==> src/rtl/quiz_arbiter.sv <==
// quiz_arbiter: first-press buzzer arbitration with a per-round countdown,
// false-start detection, saturating per-player scores and a beeper pulse.
module quiz_arbiter #(
  parameter int N_PLAYERS = 4,
  parameter int TICK_DIV  = 100000000,
  parameter int LONG_SEC  = 30,
  parameter int SHORT_SEC = 20,
  parameter int SCORE_W   = 4,
  parameter int ALARM_CYC = 50000000,
  parameter int PENALTY   = 0
) (
  input  logic                           clk,
  input  logic                           rst,
  input  logic                           start,
  input  logic                           time_select,
  input  logic [2:0]                     num_players,
  input  logic [N_PLAYERS-1:0]           buzz,
  input  logic                           judge_yes,
  input  logic                           judge_no,
  output logic [2:0]                     state,
  output logic [N_PLAYERS-1:0]           winner_led,
  output logic [2:0]                     winner_idx,
  output logic [3:0]                     sec_tens,
  output logic [3:0]                     sec_ones,
  output logic [N_PLAYERS-1:0]           foul,
  output logic [N_PLAYERS*SCORE_W-1:0]   scores,
  output logic                           alarm
);

  localparam int TICK_W = (TICK_DIV > 2) ? $clog2(TICK_DIV) : 1;
  localparam int ALM_W  = (ALARM_CYC > 1) ? $clog2(ALARM_CYC + 1) : 1;

  typedef enum logic [2:0] {
    ST_IDLE    = 3'd0,
    ST_ARMED   = 3'd1,
    ST_LOCKED  = 3'd2,
    ST_DONE    = 3'd3,
    ST_TIMEOUT = 3'd4
  } state_t;

  state_t                         state_r, state_n;
  logic                           start_d_r;
  logic [TICK_W-1:0]              tick_r, tick_n;
  logic [6:0]                     sec_r, sec_n;
  logic [N_PLAYERS-1:0]           led_r, led_n;
  logic [2:0]                     idx_r, idx_n;
  logic [N_PLAYERS-1:0]           foul_r, foul_n;
  logic [N_PLAYERS-1:0]           mask_r, mask_n;
  logic [N_PLAYERS*SCORE_W-1:0]   scores_r, scores_n;
  logic                           alarm_r;
  logic [ALM_W-1:0]               alarm_cnt_r;
  logic                           fire_s;
  logic                           start_rise_s;
  logic [N_PLAYERS-1:0]           en_live_s;
  logic [N_PLAYERS-1:0]           valid_s;
  logic [2:0]                     win_idx_s;

  // Saturating increment of one score field.
  function automatic logic [SCORE_W-1:0] sat_inc(input logic [SCORE_W-1:0] v);
    if (v == {SCORE_W{1'b1}}) return v;
    else return v + SCORE_W'(1);
  endfunction

  // Saturating decrement of one score field.
  function automatic logic [SCORE_W-1:0] sat_dec(input logic [SCORE_W-1:0] v);
    if (v == {SCORE_W{1'b0}}) return v;
    else return v - SCORE_W'(1);
  endfunction

  // Lowest set bit index; lower-numbered players win simultaneous presses.
  function automatic logic [2:0] lowest_idx(input logic [N_PLAYERS-1:0] v);
    logic [2:0] r;
    r = 3'd0;
    for (int i = N_PLAYERS - 1; i >= 0; i--) begin
      if (v[i]) r = 3'(i);
      else r = r;
    end
    return r;
  endfunction

  // Enabled-player mask; out-of-range player counts mean "everyone".
  function automatic logic [N_PLAYERS-1:0] player_mask(input logic [2:0] n);
    logic [3:0]           eff;
    logic [N_PLAYERS-1:0] m;
    if (n == 3'd0 || {1'b0, n} > 4'(N_PLAYERS)) eff = 4'(N_PLAYERS);
    else eff = {1'b0, n};
    for (int i = 0; i < N_PLAYERS; i++) m[i] = (4'(i) < eff);
    return m;
  endfunction

  assign start_rise_s = start & ~start_d_r;
  assign en_live_s    = player_mask(num_players);
  // The mask latched at round start keeps mid-round num_players changes out.
  assign valid_s      = buzz & mask_r & ~foul_r;
  assign win_idx_s    = lowest_idx(valid_s);

  // Next-state and datapath updates for the round FSM.
  always_comb begin
    state_n  = state_r;
    tick_n   = tick_r;
    sec_n    = sec_r;
    led_n    = led_r;
    idx_n    = idx_r;
    foul_n   = foul_r;
    mask_n   = mask_r;
    scores_n = scores_r;
    fire_s   = 1'b0;
    case (state_r)
      ST_IDLE: begin
        foul_n = foul_r | (buzz & en_live_s);
        if (start_rise_s) begin
          state_n = ST_ARMED;
          sec_n   = time_select ? 7'(LONG_SEC) : 7'(SHORT_SEC);
          tick_n  = '0;
          led_n   = '0;
          idx_n   = 3'd0;
          mask_n  = en_live_s;
        end else begin
          state_n = ST_IDLE;
        end
      end
      ST_ARMED: begin
        if (!start) begin
          state_n = ST_IDLE;
          foul_n  = '0;
        end else if (|valid_s) begin
          // A press beats an expiring second in the same cycle.
          state_n = ST_LOCKED;
          idx_n   = win_idx_s;
          led_n   = N_PLAYERS'(1) << win_idx_s;
          fire_s  = 1'b1;
        end else if (tick_r == TICK_W'(TICK_DIV - 1)) begin
          tick_n = '0;
          if (sec_r <= 7'd1) begin
            sec_n   = 7'd0;
            state_n = ST_TIMEOUT;
            fire_s  = 1'b1;
          end else begin
            sec_n = sec_r - 7'd1;
          end
        end else begin
          tick_n = tick_r + TICK_W'(1);
        end
      end
      ST_LOCKED: begin
        if (!start) begin
          state_n = ST_IDLE;
          foul_n  = '0;
        end else if (judge_yes || judge_no) begin
          state_n = ST_DONE;
          for (int i = 0; i < N_PLAYERS; i++) begin
            if (led_r[i] && judge_yes) begin
              scores_n[i*SCORE_W +: SCORE_W] = sat_inc(scores_r[i*SCORE_W +: SCORE_W]);
            end else if (led_r[i] && (PENALTY != 0)) begin
              scores_n[i*SCORE_W +: SCORE_W] = sat_dec(scores_r[i*SCORE_W +: SCORE_W]);
            end else begin
              scores_n[i*SCORE_W +: SCORE_W] = scores_r[i*SCORE_W +: SCORE_W];
            end
          end
        end else begin
          state_n = ST_LOCKED;
        end
      end
      ST_DONE, ST_TIMEOUT: begin
        if (!start) begin
          state_n = ST_IDLE;
          foul_n  = '0;
        end else begin
          state_n = state_r;
        end
      end
      default: begin
        state_n = ST_IDLE;
      end
    endcase
  end

  // Round state and datapath registers.
  always_ff @(posedge clk) begin
    if (rst) begin
      state_r   <= ST_IDLE;
      start_d_r <= 1'b0;
      tick_r    <= '0;
      sec_r     <= 7'd0;
      led_r     <= '0;
      idx_r     <= 3'd0;
      foul_r    <= '0;
      mask_r    <= '0;
      scores_r  <= '0;
    end else begin
      state_r   <= state_n;
      start_d_r <= start;
      tick_r    <= tick_n;
      sec_r     <= sec_n;
      led_r     <= led_n;
      idx_r     <= idx_n;
      foul_r    <= foul_n;
      mask_r    <= mask_n;
      scores_r  <= scores_n;
    end
  end

  // Beeper pulse: ALARM_CYC cycles from the firing edge, refire restarts it.
  always_ff @(posedge clk) begin
    if (rst) begin
      alarm_r     <= 1'b0;
      alarm_cnt_r <= '0;
    end else if (fire_s) begin
      alarm_r     <= 1'b1;
      alarm_cnt_r <= ALM_W'(ALARM_CYC - 1);
    end else if (alarm_cnt_r != '0) begin
      alarm_r     <= 1'b1;
      alarm_cnt_r <= alarm_cnt_r - ALM_W'(1);
    end else begin
      alarm_r     <= 1'b0;
      alarm_cnt_r <= '0;
    end
  end

  assign state      = state_r;
  assign winner_led = led_r;
  assign winner_idx = idx_r;
  assign sec_tens   = 4'(sec_r / 7'd10);
  assign sec_ones   = 4'(sec_r % 7'd10);
  assign foul       = foul_r;
  assign scores     = scores_r;
  assign alarm      = alarm_r;

endmodule

==> config.mk <==
export PLATFORM = ihp-sg13g2
export DESIGN_NAME = quiz_arbiter
export DESIGN_NICKNAME = d
export VERILOG_FILES = /design/src/rtl/quiz_arbiter.sv
export SDC_FILE = /design/constraint.sdc
export NUM_CORES = 1
export LEC_CHECK = 0
export BUFFER_PORTS_ARGS = -buffer_cell sg13g2_buf_2
export CAP_MARGIN = 20
export CORE_MARGIN = 17
export CORE_UTILIZATION = 40
export DETAILED_ROUTE_END_ITERATION = 8
export GPL_ROUTABILITY_DRIVEN = 0
export PLACE_DENSITY_LB_ADDON = 0.08
export SETUP_SLACK_MARGIN = 0.2
export SLEW_MARGIN = 20
export SYNTH_ARGS = -nofsm -noshare
export SYNTH_HDL_FRONTEND = slang
export SYNTH_SLANG_ARGS = --single-unit
==> constraint.sdc <==
create_clock -name clk -period 1.48 [get_ports clk]
set_clock_uncertainty 0.2 [all_clocks]
set_input_delay 0.222 -clock clk [delete_from_list [all_inputs] [get_ports clk]]
set_output_delay 0.222 -clock clk [all_outputs]
set_load 0.05 [all_outputs]
Word level (Yosys, flattened, before mapping). Cells that the tools add are included.

Eq/ne operators: 18. Reduce and logical (&&, ||, !) cells: 25. Order comparisons: 6. Bitwise operators: 12. Add/sub/neg operators: 7. Muxes and demuxes: 45. Shift operators: 1. Divide/modulo/power cells: 2.

Operators by type and width (count): $mux W27 (4); $pmux W27 S2 (1); $mux W26 (2); $mux W3 (12); $mux W7 (5); $add A27 B1 Y27 const B (1); $eq A27 B27 Y1 const B (1); $reduce_bool A26 Y1 (1); $sub A26 B1 Y26 const B (1); $reduce_and A5 Y1 (5); $mux W4 (5); $add A4 B1 Y4 const B (4); $eq A4 B4 Y1 const B (4); $pmux W4 S2 (2); $ne A2 B2 Y1 const B (7); $pmux W7 S2 (1); $and A4 B4 Y4 (3); $pmux W3 S4 (1); $mux W1 (9); $lt A1 B4 Y1 const A (2); $lt A2 B4 Y1 const A (2); $ne A4 B4 Y1 const B (2); $reduce_and A4 Y1 (2); $reduce_or A4 Y1 (2); other kinds (23) (37).

Register bits after elaboration: 96. Word-level logic and storage cells: 131. Input port bits: 13. Output and inout port bits: 39.

Depth between registers and ports, before layout. Gate-level depths: netlist (run 1).

Word-level depth: 10. Depth in mapped cells: 9.

Worst setup path before layout (run 1). OpenSTA, ideal clock, no wires.

Path type: flip-flop to flip-flop. Start point: register state_r[0] (netlist: state[0]). End point: register tick_r[14]. Arrival: 1.343 ns. Path buffers: 2. Setup slack: -0.192 ns. Cell stages (with the launch flop): 9. Period minus slack after synthesis: 1.672 ns. Setup time: 0.129 ns. Data required time: 1.151 ns. Path through: dfrbpq_1 > buf_2 > nor2b_1 > nor2b_1 > a21oi_2 > o21ai_1 > buf_2 > nand2_1 > a21oi_1.

Longest elaborated chain between the ends: 3. Elaborated cells between the ends (all ways): 8. Classes of those cells: 4 x eq/ne; 1 x mux; 3 x reduce/logical.

Ends and longest elaborated chain: from (decl) (RTL line 41) `state_t state_r, state_n;`; from (signal assigned) (RTL line 191) `state_r <= state_n;`; $eq A3 B1 Y1 / $logic_not A3 Y1 (equally long branches) (RTL line 108) `case (state_r)`; $ne A2 B2 Y1 (no source line) / $reduce_bool A2 Y1 (equally long branches); $reduce_and A4 Y1 (no source line); to (signal assigned) (RTL line 193) `tick_r <= tick_n;`; to (decl) (RTL line 43) `logic [TICK_W-1:0] tick_r, tick_n;`.

Several ways; a longest one is shown, not always the timed one. A chain may end at the register's enable or synchronous reset.

Worst setup path after layout (run 1).
Start point: register sec_r[4]. End point: output sec_ones[3].

Longest elaborated chain between the ends: 1.

Ends and longest elaborated chain: from (decl) (RTL line 44) `logic [6:0] sec_r, sec_n;`; from (signal assigned) (RTL line 194) `sec_r <= sec_n;`; $mod A7 B4 Y7 (RTL line 224) `assign sec_ones = 4'(sec_r % 7'd10);`; to (decl) (RTL line 24) `output logic [3:0] sec_ones,`.

No other way between the ends.

==> flow_summary_export.csv, run 1 <==
group,metric,value,unit
outcome,status,"finished with violations",
outcome,violations,"max-fanout violations, negative setup slack",
global_routing,overflow,0,
synthesis,synth_top_area_frac,0.470,
timing,rsz0062_at_grt,"true",
synthesis,ys_types,37,
cts,cts_buffer_depth,2,
place,port_buffers,50,
global_routing,antenna_found_initial,0,
timing,hold_viol_final,0,
layout,layout-drive-gt1-share,0.259,
cts,cts_inserted_buffers,17,
place,detailed_place_hpwl,14600,um
cts,path_clk_slew,0.03,ns
route,vias,5440,
synthesis,syn_area_per_cell,15.4,um^2
min_path,worstHoldPathCells,3,
min_path,hold_class,"in2reg",
cts,cts-root-buf,"buf_8",
floorplanning,design.core.area,0.0243,mm^2
timing,period_share,1.16,
floorplanning,taps,0,
layout,final_cells,1001,
global_routing,grt_pass1_vias,5451,
global_routing,grt_pass1_wl,32500,um
worst_setup_path,arrival,1.29,ns
floorplanning,die_x,191,um
place,placed_cells,915,
pwr,fin_total_pwr,8.47,mW
global_routing,grt_max_degree,17,
route,wl_metal2,11200,um
synthesis,yosysWarnings,1,
synthesis,yosys.area.top_type,"dfrbpq_1",
synthesis,netlist_instances,644,
synthesis,ys_seq_area_frac,0.470,
cts,clock_latency,0.30,ns
route,wire_per_inst,19.8,um
cts,h-tree-depth,4,
route,drt_iter0_markers,204,
timing,drv_slew,0,
worst_setup_path,ff2ff_setup_slack,-0.20,ns
timing,fin_crit,1.71,ns
timing,worst_slew_pin_slew,0.228,ns
timing,worst_slack,-0.230,ns
worst_setup_path,path_class,"reg2out",
cts,cts_tree,"done",
cts,cts.sinks,95,
route,drt_pre_antenna_iters,4,
route,top_layer,"Metal4",
worst_setup_path,critical_path.max_fanout,7,
floorplanning,io-pin-count,52,
layout,nets,1001,
synthesis,synth_seq_cells,95,
pwr,power_density,595,mW/mm^2
worst_setup_path,cp-end-kind,"output port",
route,metal4WireLength,713,um
floorplanning,die_h,191,um
floorplanning,dieArea,0.0366,mm^2
worst_setup_path,crit_required,1.06,ns
route,wl,19800,um
pwr,vdd_drop_max,11500,uV
timing,max_clock_freq,585,MHz
timing,slew_headroom,0.909,
run,maxCapViolCount,0,
synthesis,synthTopCellsByArea,"dfrbpq_1, nor2_1, a21oi_1",
route,via_per_inst,5.43,
pwr,p_leak,712,nW
route,ant_nets,0,
floorplanning,row_count,41,
timing,finalSetupViolCount,49,
layout,area_growth,44.0,%
route,drc,0,
route,routed-wl-metal3,7870,um
synthesis,synth_area,0.00990,mm^2
layout,n_antenna_cell,0,
worst_setup_path,reg2reg_depth,9,
timing,drv_fanout,1,
floorplanning,initial_core_util,0.407,
worst_setup_path,setup.worst_path.start_class,"register",
global_routing,grt.total_usage,0.0738,
synth_stat cells:
library cell / n
dfrbpq_1: 95
nor2_1: 91
a21oi_1: 59
o21ai_1: 43
buf_1: 36
nand3_1: 34
inv_1: 31
nand2_1: 28
nor3_1: 23
nand4_1: 20
xor2_1: 20
nand2b_1: 18
nor2b_1: 18
a22oi_1: 16
and4_1: 14
nor4_1: 12
and2_1: 11
xnor2_1: 11
mux2_1: 9
a21o_1: 8
or3_1: 8
nand3b_1: 6
a221oi_1: 5
and3_1: 5
or4_1: 4
nor4_2: 3
or2_1: 3
a21oi_2: 2
buf_2: 2
buf_8: 2
buf_4: 1
inv_2: 1
nor3_2: 1
or2_2: 1
or4_2: 1
tiehi: 1
tielo: 1
placed cells by master (no fill, tap or decap), types with 16 or more instances in the layout:
cell type,synthesis,final
a21oi_1,59,25
a21oi_2,2,36
a22oi_1,16,16
buf_1,36,164
buf_16,0,16
buf_2,2,80
buf_8,2,22
dfrbpq_1,95,80
inv_1,31,30
nand2_1,28,17
nand2b_1,18,16
nand3_1,34,34
nand4_1,20,20
nor2_1,91,57
nor2_2,0,34
nor3_1,23,21
o21ai_1,43,43
tiehi,1,95
xor2_1,20,20
flip-flops by register name (all words and copies together) (netlist names):
signal,count
tick_r,27
alarm_cnt_r,26
scores,16
sec_r,7
foul,4
mask_r,4
winner_led,4
state,3
winner_idx,2
alarm,1
start_d_r,1
power by group:
group	switching (mW)	total (mW)	internal, mW
clock	0.803	2.53	1.73
sequential	0.114	3.97	3.86
combinational	1.03	1.97	0.943
total	1.95	8.47	6.53
cell type report:
cell class              count  area, um^2
fillers                  1352       10100
flip-flops and latches     95        4680
clock inverters             1        5.44
inverters                  32         205
multi-input cells         474        5190
clock buffers              31         851
tie cells                  96         697
repair buffers            272        2630
layer usage:
metal	up-vias	GRT usage
Metal3	115	0.107
Metal1	2932	-
Metal4	0	0
Metal2	2393	0.198
Metal5	-	0
cell families (layout without fill, tap and decap cells):
kind of cell	after synthesis	count (layout)	share of synthesized area
and+or+nand+nor	301	301	0.282
AOI/OAI and AO/OA	133	133	0.132
DFF	95	95	0.470
buffers and inverters	73	336	0.0523
xor gates and xnor gates	31	31	0.0455
muxes	9	9	0.0165
other	2	96	0.00147
timing repair:
item	in CTS	in global routing
hold buffers	6	0
setup endpoints to repair	88	94
setup buffers	35	13
hold endpoints to repair	6	0
pin swaps	50	42
gates resized for setup	88	44
worst max-delay path, stage by stage (launching register included):
cell and delay [ns]:
dfrbpq_2 0.21, buf_2 0.09, nor2_2 0.06, and2_2 0.13, buf_8 0.08, buf_1 0.07, a22oi_1 0.08, o21ai_1 0.12
buf_4 0.16
worst paths after layout:
kind                  from            end
max               sec_r[4]    sec_ones[3]
max reg2reg     tick_r[16]     tick_r[25]
min reg2reg  winner_idx[0]  winner_idx[0]
min                    rst        foul[0]
through the flow:
stage / util / setup TNS (ns) / setup slack [ns] / instance area [um^2] / hold WS, ns
after CTS: 0.575 / -3.82 / -0.226 / 14000 / 0.0122
final: 0.586 / -4.82 / -0.230 / 14300 / 0.0253
after global placement: 0.506 / -5.89 / -0.164 / 12300 / 0.101
after floorplan: - / -1.34 / -0.0785 / 10900 / 0.0820
after detailed placement: 0.506 / -7.71 / -0.204 / 12300 / 0.0989
after global routing: 0.586 / -9.86 / -0.334 / 14300 / 0.0184
Note: power is estimated with default switching activity, not from simulation.
==> run 2, diff against run 1 <==
--- a/config.mk
+++ b/config.mk
@@ -12,7 +12,7 @@
 export DETAILED_ROUTE_END_ITERATION = 8
 export GPL_ROUTABILITY_DRIVEN = 0
 export PLACE_DENSITY_LB_ADDON = 0.08
-export SETUP_SLACK_MARGIN = 0.2
+export SETUP_SLACK_MARGIN = 0.05
 export SLEW_MARGIN = 20
 export SYNTH_ARGS = -nofsm -noshare
 export SYNTH_HDL_FRONTEND = slang
==> run 2 against run 1 <==
The run still ends with max-fanout violations, negative setup slack unresolved. Largest cell class unchanged. Critical path depth increased by 1. Sequential cell count did not move. Final cell count rose by 0.20%. Highest routed layer is now Metal5. Via count is 1.3% higher. Core utilization increased by 0.11 points. Die area unchanged. Design area rose by 0.19%. Count of clock-buffer cells in the layout stayed put. Sequential power barely moved.
==> flow_summary_export.csv, run 2 (synthesis results as in run 1) <==
group,metric,value,unit
floorplanning,design.core.area,0.0243,mm^2
worst_setup_path,crit_cells,9,
worst_setup_path,critical_path.max_fanout,2,
timing,drv_fanout,1,
worst_setup_path,timing.rr.start,"tick_r[3]",
cts,cts_inserted_buffers,17,
timing,period_share,1.17,
floorplanning,row_count,41,
route,vias,5510,
route,wl_metal2,11400,um
layout,largest_reg_flops,27,
pwr,power_density,593,mW/mm^2
timing,max_clock_freq,577,MHz
floorplanning,initial_core_util,0.407,
worst_setup_path,crit_required,1.06,ns
floorplanning,die_x,191,um
pwr,vdd_drop_max,6570,uV
timing,worst_slew_pin_slew,0.224,ns
place,detailed_place_hpwl,15200,um
route,metal4WireLength,892,um
layout,final_common_cell,"buf_1",
route,drc,0,
worst_setup_path,r2r_end,"alarm_cnt_r[8]",
global_routing,antenna_found_initial,0,
route,wl,20300,um
pwr,power_switching,1.95,mW
worst_setup_path,ff2ff_setup_slack,-0.17,ns
outcome,violations,"max-fanout violations, negative setup slack",
route,routed-wl-metal3,8010,um
pwr,sequentialPowerShare,0.469,
layout,layout-drive-gt1-share,0.234,
global_routing,grt_pass1_wl,32800,um
layout,final_cells,1003,
timing,worst_slack,-0.254,ns
worst_setup_path,crit_chain,"buf_2 > buf_2 > buf_2 > nor2b_2 > buf_2 > o21ai_1 > a221oi_1 > o21ai_1 > buf_4",
worst_setup_path,setup.worst_path.start_class,"register",
route,drt_pre_antenna_iters,4,
global_routing,grt.total_usage,0.0754,
floorplanning,taps,0,
layout,area_growth,44.3,%
global_routing,grt_pass1_vias,5443,
floorplanning,io-pin-count,52,
route,wire_per_inst,20.2,um
layout,n_antenna_cell,0,
min_path,hold_class,"in2reg",
floorplanning,die_h,191,um
layout,fillers,1343,
worst_setup_path,endpoint,"sec_tens[0]",
outcome,status,"finished with violations",
worst_setup_path,crit_path_frequent_cell,"buf_2",
floorplanning,dieArea,0.0366,mm^2
layout,mostFrequentLayoutCells,"buf_1, tiehi, dfrbpq_1",
worst_setup_path,crit_start,"sec_r[6]",
timing,finalSetupViolCount,54,
pwr,fin_total_pwr,8.47,mW
cts,cts_tree,"done",
cts,h-tree-depth,4,
timing,drv_slew,0,
route,ant_nets,0,
pwr,pwr-share-clk,0.298,
timing,fin_crit,1.73,ns
layout,regMostFlops,"tick_r",
global_routing,grt_max_degree,17,
worst_setup_path,arrival,1.31,ns
place,placed_cells,929,
route,drt_iter0_markers,306,
place,port_buffers,50,
run,maxCapViolCount,0,
layout,final_util,0.587,
cts,cts.sinks,95,
timing,rsz0062_at_grt,"true",
pwr,intPower,6.52,mW
worst_setup_path,cp_top_family,"buffers and inverters",
place,pre_cts_slack,-0.216,ns
pwr,comb_power_share,0.234,
worst_setup_path,path_class,"reg2out",
pwr,switching_share,0.231,
worst_setup_path,reg2reg_depth,8,
cts,clock_latency,0.30,ns
worst_setup_path,cp-end-kind,"output port",
worst_setup_path,cp_slowest_cell,"a221oi_1",
layout,nets,1003,
cts,cts-root-buf,"buf_8",
timing,hold_viol_final,0,
cts,path_clk_slew,0.03,ns
global_routing,overflow,0,
route,via_per_inst,5.49,
cts,cts_buffer_depth,2,
worst_setup_path,slowest_delay,0.18,ns
pwr,p_leak,716,nW
worst_setup_path,crit_buf_inv,5,
timing,slew_headroom,0.911,
## run 2: changes by cell type in the layout (fill, tap and decap cells not counted), sizes merged
cell and change:
buf +2
## run 2: power by group through the flow
| stage | Sequential (mW) | Combinational, mW | Clock, mW |
|---|---|---|---|
| finish | 3.97 | 1.98 | 2.52 |
| CTS | 3.97 | 1.93 | 2.58 |
| global route | 3.99 | 2.18 | 2.69 |
| global placement | 4.00 | 1.80 | 0 |
| floorplan | 4.04 | 1.18 | 0 |
| detailed placement | 4.00 | 1.83 | 0 |
## run 2: worst min-delay path by stage
stage / startpoint / to / slack, ns / cells past startpoint
after floorplan: mask_r[0] / mask_r[0] / 0.08 / 2
after CTS: time_select / sec_r[1] / 0.002 / 4
after global placement: mask_r[0] / mask_r[0] / 0.1 / 2
after global routing: time_select / sec_r[1] / 0.03 / 4
after detailed placement: mask_r[0] / mask_r[0] / 0.10 / 2
final: time_select / sec_r[1] / 0.02 / 4
## run 2: worst min-delay path, stage by stage
cell	delay, ns
buf_2	0.06
nand2_1	0.04
a21o_1	0.10
a21oi_1	0.05
## run 2: repair_timing
item / CTS / global route
endpoints found under the hold margin: 6 / 0
endpoints found under the setup margin: 73 / 77
resized for setup: 78 / 44
setup buffers: 21 / 16
hold buffers: 6 / 0
pin swaps: 34 / 36
## run 2: per-stage QoR
stage | instance area [um^2] | TNS [ns] | hold WS (ns)
after global routing | 14300 | -15.80 | 0.0332
after global placement | 12400 | -7.21 | 0.0981
final | 14300 | -7.50 | 0.0163
after CTS | 13900 | -7.78 | 0.00242
after floorplan | 10800 | -1.37 | 0.0820
after detailed placement | 12400 | -8.45 | 0.103
## run 2: area by class of cell
cell class              count  area, um^2  share of cell area
clock buffers              31         851              0.0596
clock inverters             1        5.44            0.000381
inverters                  32         194              0.0136
multi-input cells         474        5150               0.360
flip-flops and latches     95        4680               0.328
tie cells                  96         697              0.0488
repair buffers            274        2710               0.190
## run 2: metal layers
layer	track usage	share of wire	up-vias
Metal5	0	0.00020	-
Metal4	0.00401	0.044	2
Metal3	0.110	0.40	162
Metal2	0.198	0.56	2396
Metal1	-	-	2950
==> run 3, diff against run 2 <==
--- a/config.mk
+++ b/config.mk
@@ -7,10 +7,12 @@
 export LEC_CHECK = 0
 export BUFFER_PORTS_ARGS = -buffer_cell sg13g2_buf_2
 export CAP_MARGIN = 20
-export CORE_MARGIN = 17
+export CORE_ASPECT_RATIO = 2
+export CORE_MARGIN = 25
 export CORE_UTILIZATION = 40
 export DETAILED_ROUTE_END_ITERATION = 8
 export GPL_ROUTABILITY_DRIVEN = 0
+export GPL_TIMING_DRIVEN = 0
 export PLACE_DENSITY_LB_ADDON = 0.08
 export SETUP_SLACK_MARGIN = 0.05
 export SLEW_MARGIN = 20
==> run 3 against run 2 <==
The run still ends with max-fanout violations, negative setup slack unresolved. Sequential power increased by 2%. Core utilization decreased by 0.087 points. First-iteration DRC count increased by 6.9%. Clock power about the same. Hold slack improved by 0.021 ns. Design area decreased by 0.65%. Sequential cell count unchanged. Non-clock buffer count decreased by 55. Critical path depth increased by 2. Final cell count decreased by 5.5%. Power increased by 1.2%. Critical path type unchanged.
==> flow_summary_export.csv, run 3 (synthesis results as in run 1) <==
group,metric,value,unit
outcome,status,"finished with violations",
outcome,violations,"max-fanout violations, negative setup slack",
cts,clock_latency,0.30,ns
timing,hold_viol_final,0,
worst_setup_path,crit_required,1.06,ns
global_routing,use_metal3,0.0857,
floorplanning,design.core.area,0.0242,mm^2
route,drc,0,
cts,path_clk_slew,0.03,ns
cts,cts_tree,"done",
route,via_per_inst,5.76,
route,drt_iter0_markers,327,
timing,drv_fanout,1,
run,maxCapViolCount,0,
cts,h-tree-depth,4,
worst_setup_path,reg2reg_depth,10,
layout,stdcell_area,0.0142,mm^2
worst_setup_path,endpoint,"sec_ones[1]",
global_routing,overflow,0,
worst_setup_path,crit_start,"sec_r[4]",
pwr,p_leak,721,nW
timing,slew_headroom,0.878,
layout,mostFrequentLayoutCells,"buf_1, tiehi, buf_2",
route,drt_pre_antenna_iters,5,
layout,final_common_cell,"buf_1",
layout,final_util,0.586,
worst_setup_path,setup.worst_path.start_class,"register",
place,port_buffers,49,
floorplanning,row_count,58,
layout,multiInputGateArea,0.00520,mm^2
timing,rsz0062_at_grt,"true",
floorplanning,die_x,161,um
worst_setup_path,ff2ff_setup_slack,-0.28,ns
worst_setup_path,cp_top_family,"buffers and inverters",
layout,largest_reg_flops,27,
cts,cts_buffer_depth,2,
place,placed_area,0.0114,mm^2
min_path,worstHoldPathCells,4,
global_routing,top_usage_layer,"Metal2",
worst_setup_path,critical_path.max_fanout,5,
route,vias,5462,
worst_setup_path,crit_cells,11,
global_routing,grt_max_degree,17,
worst_setup_path,crit_chain,"buf_8 > buf_16 > nor2_2 > and2_1 > buf_8 > buf_1 > a22oi_1 > o21ai_1 > o21ai_1 > o21ai_1 > buf_4",
layout,layout-drive-gt1-share,0.286,
global_routing,metal4_usage,0.00643,
timing,drv_slew,0,
cts,cts.sinks,95,
worst_setup_path,crit_buf_inv,5,
route,wire_per_inst,24.0,um
global_routing,grt.total_usage,0.0705,
timing,worst_slack,-0.311,ns
layout,n_antenna_cell,0,
cts,cts-root-buf,"buf_8",
place,detailed_place_hpwl,16600,um
worst_setup_path,path_class,"reg2out",
timing,fin_crit,1.79,ns
timing,period_share,1.21,
floorplanning,io-pin-count,52,
worst_setup_path,cp-end-kind,"output port",
global_routing,grt_pass1_wl,34900,um
timing,max_clock_freq,558,MHz
floorplanning,taps,0,
floorplanning,die_h,272,um
min_path,hold_class,"in2reg",
cts,cts_inserted_buffers,17,
global_routing,antenna_found_initial,0,
global_routing,use_metal2,0.205,
global_routing,grt_pass1_vias,5179,
floorplanning,dieArea,0.0439,mm^2
timing,timing.hold.ws,0.0369,ns
pwr,power_density,604,mW/mm^2
worst_setup_path,timing.rr.start,"tick_r[15]",
timing,worst_slew_pin_slew,0.305,ns
timing,finalSetupViolCount,63,
layout,nets,948,
worst_setup_path,r2r_end,"sec_r[5]",
worst_setup_path,slowest_delay,0.19,ns
worst_setup_path,arrival,1.37,ns
layout,regArea,0.00469,mm^2
route,wl,22800,um
layout,regMostFlops,"tick_r",
layout,fillers,1326,
worst_setup_path,cp_slowest_cell,"dfrbpq_2",
worst_setup_path,crit_path_frequent_cell,"o21ai_1",
layout,area_growth,43.3,%
route,ant_nets,0,
floorplanning,initial_core_util,0.409,
pwr,vdd_drop_max,8910,uV
-- run 3: cell type report --
class                      instances  share of cell area
inverter                          32              0.0133
multi-input combinational        474               0.367
buffer                            34              0.0322
tie                               96              0.0491
timing repair buffer             185               0.147
clock buffer                      31              0.0600
clock inverter                     1            0.000384
sequential                        95               0.331
-- run 3: where the power goes --
part / internal, mW / switching (mW)
logic: 0.979 / 1.02
registers: 3.86 / 0.170
clock network: 1.73 / 0.809
total: 6.57 / 2.00
-- run 3: worst min-delay path by stage --
stage,start,to,slack [ns]
2_1_floorplan,mask_r[0],mask_r[0],0.08
3_3_place_gp,mask_r[0],mask_r[0],0.09
3_5_place_dp,mask_r[0],mask_r[0],0.1
4_1_cts,time_select,sec_r[3],0.02
5_1_grt,time_select,sec_r[3],0.03
6_report,time_select,sec_r[3],0.04
-- run 3: metal layers --
metal	vias up	wire length, um
Metal4	0	1750
Metal3	245	7870
Metal5	-	0
Metal2	2385	13100
Metal1	2832	-
-- run 3: stage by stage --
stage	power, mW	instances	setup slack [ns]	setup TNS (ns)
finish	8.57	948	-0.311	-11.21
global route	8.93	948	-0.390	-16.23
CTS	8.54	923	-0.322	-8.60
detailed placement	5.58	811	-0.724	-31.40
global placement	5.53	787	-0.419	-22.37
floorplan	5.22	738	-0.0785	-1.37
-- run 3: timing repair --
action                                  in CTS  in global routing
hold buffers                                 6                  0
setup buffers                               78                 32
pin swaps                                   54                 43
endpoints found under the hold margin        7                  0
endpoints found under the setup margin      86                 85
resized for setup                          130                 59
-- run 3: worst min-delay path: cells and delay by family --
kind,cells,cell delay (ns)
simple gates,1,0.04
buf+inv,1,0.06
compound gates,2,0.17
